`src/rtl/shift_in_param.sv`:
```
// Serial-to-parallel capture of WIDTH bits (MSB- or LSB-first) with synchronous
// start-edge detect, bit-enable qualification and a done flag held until ack.
module shift_in_param #(
  parameter int WIDTH     = 12,
  parameter bit MSB_FIRST = 1'b1,
  parameter int CNT_W     = $clog2(WIDTH + 1)
) (
  input  logic             clk,
  input  logic             reset_n,
  input  logic             x_in,
  input  logic             x_en,
  input  logic             sx,
  input  logic             ack,
  output logic [WIDTH-1:0] x_parallel,
  output logic             fx,
  output logic             busy
);

  typedef enum logic [1:0] {
    IDLE  = 2'd0,
    SHIFT = 2'd1,
    DONE  = 2'd2
  } state_t;

  localparam logic [CNT_W-1:0] LAST_BIT = CNT_W'(WIDTH - 1);

  state_t           state, state_nxt;
  logic [CNT_W-1:0] count, count_nxt;
  logic [WIDTH-1:0] word_nxt;
  logic             sx_d;
  logic             start;

  // Insert one serial bit at the end selected by MSB_FIRST.
  function automatic logic [WIDTH-1:0] shift_bit(input logic [WIDTH-1:0] word,
                                                 input logic             bit_in);
    if (MSB_FIRST) return {word[WIDTH-2:0], bit_in};
    else           return {bit_in, word[WIDTH-1:1]};
  endfunction

  assign start = sx & ~sx_d;

  always_comb begin
    state_nxt = state;
    count_nxt = count;
    word_nxt  = x_parallel;
    case (state)
      IDLE: begin
        if (start) begin
          state_nxt = SHIFT;
          count_nxt = '0;
          word_nxt  = '0;
        end
      end
      SHIFT: begin
        // A fresh start aborts the word in flight; the bit on that edge is dropped.
        if (start) begin
          count_nxt = '0;
          word_nxt  = '0;
        end else if (x_en) begin
          word_nxt  = shift_bit(x_parallel, x_in);
          count_nxt = count + CNT_W'(1);
          if (count == LAST_BIT) state_nxt = DONE;
        end
      end
      DONE: begin
        if (start) begin
          state_nxt = SHIFT;
          count_nxt = '0;
          word_nxt  = '0;
        end else if (ack) begin
          state_nxt = IDLE;
        end
      end
      default: begin
        state_nxt = IDLE;
        count_nxt = '0;
        word_nxt  = '0;
      end
    endcase
  end

  always_ff @(posedge clk or negedge reset_n) begin
    if (!reset_n) begin
      state      <= IDLE;
      count      <= '0;
      x_parallel <= '0;
      sx_d       <= 1'b0;
      fx         <= 1'b0;
      busy       <= 1'b0;
    end else begin
      state      <= state_nxt;
      count      <= count_nxt;
      x_parallel <= word_nxt;
      sx_d       <= sx;
      fx         <= (state_nxt == DONE);
      busy       <= (state_nxt == SHIFT);
    end
  end

endmodule
```
`config.mk`:
```
export PLATFORM = ihp-sg13g2
export DESIGN_NAME = shift_in_param
export DESIGN_NICKNAME = d
export VERILOG_FILES = /design/src/rtl/shift_in_param.sv
export SDC_FILE = /design/constraint.sdc
export NUM_CORES = 1
export LEC_CHECK = 0
export BUFFER_PORTS_ARGS = -buffer_cell sg13g2_buf_2
export CORE_AREA = 24 24 87 90
export CTS_CLUSTER_SIZE = 8
export DETAILED_ROUTE_END_ITERATION = 6
export DIE_AREA = 0 0 111 114
export GPL_ROUTABILITY_DRIVEN = 0
export PLACE_DENSITY = 0.64
export SLEW_MARGIN = 20
export SYNTH_ARGS = -nofsm -noshare
export SYNTH_HDL_FRONTEND = slang
export SYNTH_SLANG_ARGS = --single-unit
export TNS_END_PERCENT = 20
```
`constraint.sdc`:
```
create_clock -name clk -period 0.8 [get_ports clk]
set_input_delay 0 -clock clk [delete_from_list [all_inputs] [get_ports clk]]
set_output_delay 0 -clock clk [all_outputs]
set_load 0.02 [all_outputs]
```
; Word-level counts from Yosys, hierarchy flattened
; Index checks and enable logic that the tools add are counted.
; Widths: inputs -> output; s select.
[totals]
input_bits = 6
reg_bits = 21
output_inout_bits = 14
[classes]
n_eq_ne = 7
n_addsub = 1
bitwise_logic = 2
n_mux = 15
n_reduce_logical = 3
[ops]
columns = cell, count
row1 = $mux 12, 3
row2 = $pmux 12 s2, 1
row3 = $mux 2, 6
row4 = $mux 4, 3
row5 = $pmux 4 s2, 1
row6 = $pmux 2 s3, 1
row7 = $add 4x1->4 const B, 1
row8 = $eq 2x1->1 const B, 2
row9 = $eq 2x2->1 const B, 2
row10 = $eq 4x4->1 const B, 1
row11 = $ne 3x3->1 const B, 1
row12 = $logic_not 2->1, 1
row13 = $ne 2x1->1 const B, 1
row14 = $reduce_and 2->1, 1
row15 = $reduce_or 2->1, 1
row16 = $and 1x1->1, 1
row17 = $not 1->1, 1

; Depth between registers and ports, before layout
; Gate-level depths: netlist of the first run.
[logic_depth]
depth_word = 6
depth_mapped = 6
ltp_nobuf = 4

; Worst setup path before layout of the first run
; No wires, ideal clock.
[synth_timing]
kind = flip-flop to flip-flop
from = register, netlist name fx
to = register count[0]
path_stages_with_launch = 5
t_required_ns = 0.682
arrival_ns = 0.744
slack_ns = -0.062
synth_period_minus_slack_ns = 0.862
cell_sequence = dfrbpq_1 nand2b_2 nor3_2 buf_8 mux2_1
[synth_rtl]
columns = element, line
row1 = end signal: assignment, 92  ; count <= count_nxt;
row2 = end: declaration, 28  ; logic [CNT_W-1:0] count, count_nxt;

==> metrics.txt, run 1 <==
H-tree depth 2; crit end category flip-flop; Tot GR Track Use 3.37%; Arr. time, crit path 0.91 ns; Die Area 12700 um^2; clock buffer count from CTS 5; Root Buffer buf_2; Post-Syn Nets 82; vias 693; IO Port Bufs 19; nets 122; worst-margin pin slew 0.221 ns; register area share after synthesis 62.5%; crit path time final 0.843 ns; # setup viols final 13; Final Skew 0.00822 ns; number of synthesis warnings 1; max-cap violation count 0; vias per cell 5.97; Final Cell Area 1850 um^2; status finished, violations left; post-DR wirelength/cell 24.3 um; vias in the first global route 688; Reg clk slew, reported paths 0.06 ns; Die Width 111 um; PwrDens 1070 nW/um^2; Hold Fails Final Rpt 0; maximum vdd ir drop 0.0109 V; setup ws final -0.0432 ns; Worst Path Required 0.87 ns; area post-placement 1700 um^2; Leakage Power 132 nW; Mapped Cells 76; fin. max-slew vios 0; average cell area after synthesis 19.6 um^2; RSZ-0062 raised after global routing true; CTS Buffer Depth 2; layout cell share with drive strength beyond 1 33.6%; Max Freq 1190 MHz; max-fanout violation count 0; DPL Wire Length 2100 um; Period Utilization, post-route 105%; initial DRC count 54; normalized max-slew margin 91.2%; TritonRoute pass-1 iters 4; drt total wl 2820 um; Crit Path Class flip-flop to flip-flop; die height 114 um; CTS Sinks 19; total grt overflow 0; Min-Delay Path Class input port to flip-flop; global-route wire length before repair 4460 um; post-synthesis cell type count 19; largest net degree at the start of global routing 9; Area Overhead vs Synth 24.5%; fill cell count 226; CTS tree done; Max FO, Critical Path 4; core area 3800 um^2; # rows 16; Critical Path Start Type flip-flop; tap cells 0; failing checks setup timing; insertion delay to the later sink of the worst-skew pair 0.19 ns; Final TNS setup -0.274 ns; most frequent cells in the layout 29 x buf_2, 16 x dfrbpq_1, 15 x inv_1; antenna-violating nets left 0; n_diodes 0; initial antenna violation count 0; DRC viols 0; overall power 1.99 mW; most common cell after layout, fill and taps aside buf_2; Mapped Area 1490 um^2; Starting Density 39.2%; boundary pin count 20; Yosys reg bits 19
cell type report:
type | count | area [um^2] | area share, %
clock buffer | 6 | 52.6 | 2.84
clock inverter | 1 | 5.44 | 0.294
inverter | 14 | 76.2 | 4.11
multi-input combinational | 40 | 428 | 23.1
sequential | 19 | 936 | 50.5
timing repair buffer | 36 | 356 | 19.2
routing by layer:
layer	wire length, um	vias to the layer above	track usage, %
Metal3	1340	17	5.48
Metal2	1410	318	8.37
Metal5	0	-	0
Metal1	-	358	-
Metal4	70	0	0
critical path, stage by stage, from the launching register on:
cell and delay (ns):
dfrbpq_2 0.20, o21ai_1 0.11, nor2b_2 0.16, buf_2 0.12, nand3b_1 0.08, o21ai_1 0.06
metrics by stage:
stage	util (%)	hold WS, ns	setup WS, ns	std cells
2_1_floorplan	-	0.0322	-0.0418	76
3_3_place_gp	44.7	0.110	0.00353	104
3_5_place_dp	44.7	0.111	-0.0245	104
4_1_cts	47.9	0.00376	-0.0169	114
5_1_grt	48.8	0.0120	-0.117	116
6_report	48.8	0.0279	-0.0432	116
power breakdown:
| group | switching, mW | internal [mW] |
|---|---|---|
| registers | 0.0528 | 1.38 |
| logic | 0.110 | 0.0981 |
| clock network | 0.206 | 0.142 |
state kept, by name (all words and copies together), names as in the netlist:
signal	cells
count	4
sx_d	1
fx	1
x_parallel	12
state	1
synthesized netlist by cell type:
master / number / area, um^2
dfrbpq_1: 19 / 931
inv_1: 14 / 76.2
a22oi_1: 13 / 141
o21ai_1: 8 / 72.6
nor2_1: 3 / 21.8
nor3_1: 3 / 27.2
buf_8: 2 / 47.2
nand3b_1: 2 / 25.4
nand4_1: 2 / 21.8
a21oi_1: 1 / 9.07
a221oi_1: 1 / 14.5
and2_1: 1 / 9.07
buf_4: 1 / 14.5
mux2_1: 1 / 18.1
nand2_1: 1 / 7.26
nand2b_2: 1 / 14.5
nor2b_1: 1 / 9.07
nor2b_2: 1 / 12.7
nor3_2: 1 / 16.3
timing repair:
action / in CTS / in global routing
gates cloned: 0 / 0
endpoints found under the hold margin: 3 / 1
pin swaps: 0 / 5
hold buffers: 3 / 1
resized for setup: 4 / 4
endpoints found under the setup margin: 16 / 17
setup buffers: 0 / 1
cell families (layout without fill, tap and decap cells):
kind of cell,count (synthesis),in the layout,synth area share [%]
flops,19,19,62.5
buf+inv,17,57,9.26
simple gates,16,16,11.1
mux,1,1,1.22
compound gates,23,23,15.9
final timing paths:
kind / from / to / cells past startpoint / slack, ns
max: fx$_DFF_PN0_ / count[2]$_DFFE_PN0P_ / 5 / -0.04
min: x_en / count[3]$_DFFE_PN0P_ / 3 / 0.03
max reg2reg: fx$_DFF_PN0_ / count[2]$_DFFE_PN0P_ / 5 / -0.04
min reg2reg: count[3]$_DFFE_PN0P_ / count[3]$_DFFE_PN0P_ / 1 / 0.32
max in group asynchronous: reset_n / count[2]$_DFFE_PN0P_ / 3 / 0.14
min in group asynchronous: reset_n / x_parallel[5]$_DFFE_PN0P_ / 2 / 0.37
(Power assumes the default switching activity.)
==> run 2, diff against run 1 <==
--- a/config.mk
+++ b/config.mk
@@ -5,13 +5,14 @@
 export SDC_FILE = /design/constraint.sdc
 export NUM_CORES = 1
 export LEC_CHECK = 0
+export ABC_AREA = 1
 export BUFFER_PORTS_ARGS = -buffer_cell sg13g2_buf_2
 export CORE_AREA = 24 24 87 90
 export CTS_CLUSTER_SIZE = 8
 export DETAILED_ROUTE_END_ITERATION = 6
 export DIE_AREA = 0 0 111 114
 export GPL_ROUTABILITY_DRIVEN = 0
-export PLACE_DENSITY = 0.64
+export PLACE_DENSITY = 0.65
 export SLEW_MARGIN = 20
 export SYNTH_ARGS = -nofsm -noshare
 export SYNTH_HDL_FRONTEND = slang
==> run 2 against run 1 <==
- the flow still finishes with violations (setup timing)
- cell area up 3.9%
- die area unchanged
- sequential power up 10%
- total power up 23%
- setup slack better by 0.040 ns
- fmax up 5.0%
- worst hold slack better by 0.032 ns
- clock power up 4%
- register-to-register slack better by 0.04 ns
- synthesized cell count up 22%
- utilization up 1.9 points
- sequential share of layout area down 1.9 points
- critical path type unchanged
- critical endpoint is now x_parallel[3]$_DFFE_PN0P_
- largest cell class unchanged
==> metrics.txt, run 2 <==
status finished, violations left; failing checks setup timing; drt total wl 2790 um; Area Overhead vs Synth 27.0%; Mapped Area 1520 um^2; maximum vdd ir drop 0.0101 V; boundary pin count 20; IO Port Bufs 19; Starting Density 39.9%; crit path time final 0.803 ns; die height 114 um; worst-margin pin slew 0.159 ns; busiest grt layer Metal2; global-route wire length before repair 4430 um; vias 691; total grt overflow 0; TritonRoute pass-1 iters 2; post-synthesis cell type count 15; antenna-violating nets left 0; Metal2 GRT Util 9.26%; Worst R2R Setup Slack -0.003 ns; Arr. time, crit path 0.87 ns; H-tree depth 2; initial antenna violation count 0; Worst Path Required 0.87 ns; most common cell after layout, fill and taps aside buf_2; layout cell share with drive strength beyond 1 32.6%; largest net degree at the start of global routing 9; Mapped Cells 93; Synth area leader dfrbpq_1; Crit Path Class flip-flop to flip-flop; Post-Syn Nets 99; most frequent cells in the layout 28 x buf_2, 23 x nand2_1, 16 x dfrbpq_1; CTS tree done; multi-input logic area 492 um^2; tap cells 0; Final Skew 0.0132 ns; vias per cell 5.23; average cell area after synthesis 16.3 um^2; synth top area cells dfrbpq_1 61%, nand2_1 12%, o21ai_1 7.8%; Die Width 111 um; CTS Buffer Depth 2; Max Freq 1250 MHz; PwrDens 1270 nW/um^2; n_diodes 0; insertion delay to the later sink of the worst-skew pair 0.20 ns; Die Area 12700 um^2; Top Registers x_parallel (12), count (4); vias in the first global route 738; nets 137; Critical Path Start Type flip-flop; most frequent cell after synthesis nand2_1; pre-CTS WS -0.0183 ns; RSZ-0062 raised after global routing true; post-DR wirelength/cell 21.1 um; DRC viols 0; Hold Fails Final Rpt 0; Yosys top cell area share 61.4%; normalized max-slew margin 93.7%; fill cell count 229; GR Util Metal4 0%; Tot GR Track Use 3.37%; Reg area 936 um^2; setup ws final -0.00319 ns; Root Buffer buf_2; register area share after synthesis 61.4%; Top reg by flops x_parallel; Max FO, Critical Path 8; area post-placement 1730 um^2; Yosys reg bits 19; initial DRC count 37; Reg clk slew, reported paths 0.06 ns; # setup viols final 1; max-fanout violation count 0; Min-Delay Path Class input port to flip-flop; Leakage Power 127 nW; DPL Wire Length 2130 um; max reg flops 12; # rows 16; Period Utilization, post-route 100%; clock buffer count from CTS 5; Metal3 Usage GRT 4.83%; CTS Sinks 19; core area 3800 um^2; top_reg_cell synth dfrbpq_1; crit end category flip-flop; Final Cell Area 1930 um^2; max-cap violation count 0; number of synthesis warnings 1; fin. max-slew vios 0; top post-synthesis cells by count 25 x nand2_1, 19 x dfrbpq_1, 13 x o21ai_1, 12 x inv_1, 6 x nor2_1
-- run 2: logic make-up (layout without fill, tap and decap cells) --
| kind of cell | count (synthesis) | in the layout | share of synthesized area (%) |
|---|---|---|---|
| flops | 19 | 19 | 61.4 |
| simple gates | 41 | 41 | 21.3 |
| compound gates | 17 | 17 | 10.2 |
| buf+inv | 16 | 55 | 7.18 |
-- run 2: what timing repair did --
| item | CTS | global route |
|---|---|---|
| pin swaps | 2 | 1 |
| setup endpoints to repair | 9 | 16 |
| hold endpoints to repair | 3 | 3 |
| hold buffers | 3 | 1 |
| resized for setup | 5 | 5 |
| gates cloned | 0 | 0 |
| setup buffers | 1 | 3 |
-- run 2: layer usage --
layer	vias up	wire, um
Metal1	387	-
Metal2	296	1670
Metal3	8	1090
Metal4	0	25
Metal5	-	0
-- run 2: final timing paths --
path	startpoint	end	cells after the start
min in group asynchronous	reset_n	sx_d$_DFF_PN0_	2
min reg2reg	x_parallel[11]$_DFFE_PN0P_	x_parallel[11]$_DFFE_PN0P_	2
min	sx	fx$_DFF_PN0_	4
max	state[0]$_DFF_PN0_	x_parallel[3]$_DFFE_PN0P_	7
max in group asynchronous	reset_n	x_parallel[9]$_DFFE_PN0P_	3
max reg2reg	state[0]$_DFF_PN0_	x_parallel[3]$_DFFE_PN0P_	7
-- run 2: per-stage QoR --
stage / TNS [ns] / hold slack (ns) / std cells / utilization [%] / total power, mW
final: -0.00319 / 0.0595 / 132 / 50.7 / 2.44
after detailed placement: -0.0252 / 0.107 / 116 / 45.6 / 2.04
after CTS: -0.00706 / 0.00352 / 128 / 49.3 / 2.42
after floorplan: 0 / 0.0322 / 93 / - / 1.86
after global routing: -0.640 / 0.0512 / 132 / 50.7 / 2.56
after global placement: -0.00154 / 0.107 / 116 / 45.6 / 2.03
-- run 2: cell type report --
| type | count | share of cell area [%] |
|---|---|---|
| Multi-Input combinational cell | 58 | 25.5 |
| Clock inverter | 1 | 0.282 |
| Clock buffer | 7 | 3.11 |
| Inverter | 15 | 5.56 |
| Sequential cell | 19 | 48.6 |
| Timing Repair Buffer | 32 | 16.9 |
-- run 2: worst max-delay path, cell delays in order (launching register included) --
cell      delay (ns)
dfrbpq_2        0.22
inv_4           0.03
nor2_2          0.06
nand2_2         0.06
nor2b_2         0.08
buf_8           0.10
inv_8           0.03
o21ai_1         0.09
-- run 2: report_power, final --
group	switching [mW]	internal, mW
clock network	0.205	0.156
registers	0.0819	1.50
logic	0.292	0.206
==> run 3, diff against run 2 <==
--- a/config.mk
+++ b/config.mk
@@ -12,7 +12,7 @@
 export DETAILED_ROUTE_END_ITERATION = 6
 export DIE_AREA = 0 0 111 114
 export GPL_ROUTABILITY_DRIVEN = 0
-export PLACE_DENSITY = 0.65
+export PLACE_DENSITY = 0.63
 export SLEW_MARGIN = 20
 export SYNTH_ARGS = -nofsm -noshare
 export SYNTH_HDL_FRONTEND = slang
==> constraint.sdc (replaced) <==
create_clock -name clk -period 0.95 [get_ports clk]
set_input_delay 0 -clock clk [delete_from_list [all_inputs] [get_ports clk]]
set_output_delay 0 -clock clk [all_outputs]
set_load 0.02 [all_outputs]
==> run 3 against run 2 <==
- the run now ends clean
- routed wire length up 5.7%
- count of clock-buffer cells in the layout is 2 lower
- cell area shrank 3.5%
- worst hold slack gained 0.021 ns
- clock power fell by 22%
- utilization down 1.8 points
- critical endpoint is now x_parallel[5]$_DFFE_PN0P_
- largest cell class unchanged
- largest power group unchanged
==> metrics.txt, run 3 (same netlist as run 2, synthesis figures left out) <==
Arr. time, crit path 0.95 ns; CTS tree done; Area Overhead vs Synth 22.6%; nets 135; Top reg by flops x_parallel; Min-Delay Path Class input port to flip-flop; n_diodes 0; clock buffer count from CTS 5; CTS Buffer Depth 2; Metal4 Wirelength 26 um; Final TNS setup 0 ns; worst-margin pin slew 0.234 ns; setup ws final 0.0583 ns; Crit Path Class input port to flip-flop; Period Utilization, post-route 93.9%; placed insts 117; Die Area 12700 um^2; layout cell share with drive strength beyond 1 25.0%; Final Skew 0.00949 ns; Leakage Power 129 nW; Bufs and invs on worst path 3; initial DRC count 40; Tot GR Track Use 3.38%; PwrDens 1080 nW/um^2; Max FO, Critical Path 8; die height 114 um; Hold Fails Final Rpt 0; largest net degree at the start of global routing 9; normalized max-slew margin 90.7%; tap cells 0; global-route wire length before repair 4410 um; antenna-violating nets left 0; Metal2 wire length 1700 um; max-fanout violation count 0; Max Freq 1120 MHz; total grt overflow 0; pre-CTS WS 0.0645 ns; Metal3 routed WL 1220 um; fill cell count 231; Slowest-stage cell, CP dlygate4sd3_1; # rows 16; core area 3800 um^2; overall power 2.00 mW; Starting Density 39.9%; Root Buffer buf_2; vias 683; Top Registers x_parallel (12), count (4); Reg clk slew, reported paths 0.06 ns; Worst path max stage delay 0.36 ns; max-cap violation count 0; fin cells 128; H-tree depth 2; fin. max-slew vios 0; vias in the first global route 719; Top Layer Used Metal4; Worst Path Required 1.01 ns; CP delay by family, top buffers and inverters; post-DR wirelength/cell 23.0 um; status completed; initial antenna violation count 0; Critical Path Start Type input port; Die Width 111 um; CTS Sinks 19; TritonRoute pass-1 iters 4; CP Cell Sequence dlygate4sd3_1 > buf_2 > nand2_1 > nand3_1 > inv_2 > nand2_1 > o21ai_1; crit path time final 0.892 ns; drt total wl 2950 um; DPL Wire Length 2150 um; critical path's most frequent cell nand2_1; crit end category flip-flop; insertion delay to the later sink of the worst-skew pair 0.19 ns; vias per cell 5.34; most frequent cells in the layout 25 x nand2_1, 24 x buf_2, 18 x dfrbpq_1; DRC viols 0; IO Port Bufs 19; maximum vdd ir drop 0.0111 V; boundary pin count 20; # setup viols final 0; most common cell after layout, fill and taps aside nand2_1; max reg flops 12
==> run 3: final timing paths <==
path / startpoint / endpoint / slack [ns] / cells past startpoint
max: sx / x_parallel[5]$_DFFE_PN0P_ / 0.06 / 7
min: x_en / fx$_DFF_PN0_ / 0.08 / 5
max in group asynchronous: reset_n / x_parallel[6]$_DFFE_PN0P_ / 0.26 / 3
max reg2reg: sx_d$_DFF_PN0_ / x_parallel[5]$_DFFE_PN0P_ / 0.09 / 6
min in group asynchronous: reset_n / state[0]$_DFF_PN0_ / 0.38 / 2
min reg2reg: x_parallel[11]$_DFFE_PN0P_ / x_parallel[11]$_DFFE_PN0P_ / 0.30 / 2
==> run 3: metrics by stage <==
stage	area, um^2	utilization, %	hold WS [ns]
final	1860	48.9	0.0802
after global routing	1860	48.9	0.0996
after CTS	1830	48.0	0.000308
after detailed placement	1730	45.4	0.109
after global placement	1730	45.4	0.105
after floorplan	1520	-	0.0322
==> run 3: per-layer routing <==
layer   vias up  GRT usage (%)
Metal3        5           5.20
Metal1      374              -
Metal4        0              0
Metal5        -              0
Metal2      304           8.79
==> run 3: worst min-delay path: cells and delay by family <==
family | cells | cell delay (ns)
buf+inv | 1 | 0.07
simple gates | 4 | 0.17
==> run 3: timing repair <==
| action | 4_1_cts | 5_1_grt |
|---|---|---|
| setup buffers | 0 | 1 |
| hold buffers | 3 | 1 |
| gates resized for setup | 0 | 2 |
| endpoints found under the setup margin | 0 | 8 |
| endpoints found under the hold margin | 3 | 3 |
==> run 3: final cells by class <==
class                      count  area [um^2]  share of cell area (%)
inverter                      15         94.3                    5.07
clock buffer                   5         45.4                    2.44
clock inverter                 1         5.44                   0.293
multi-input combinational     58          477                    25.7
sequential                    19          933                    50.1
timing repair buffer          30          305                    16.4
==> run 3: report_power, final <==
part / switching (mW) / internal, mW
clock network: 0.175 / 0.108
logic: 0.236 / 0.155
registers: 0.0664 / 1.26
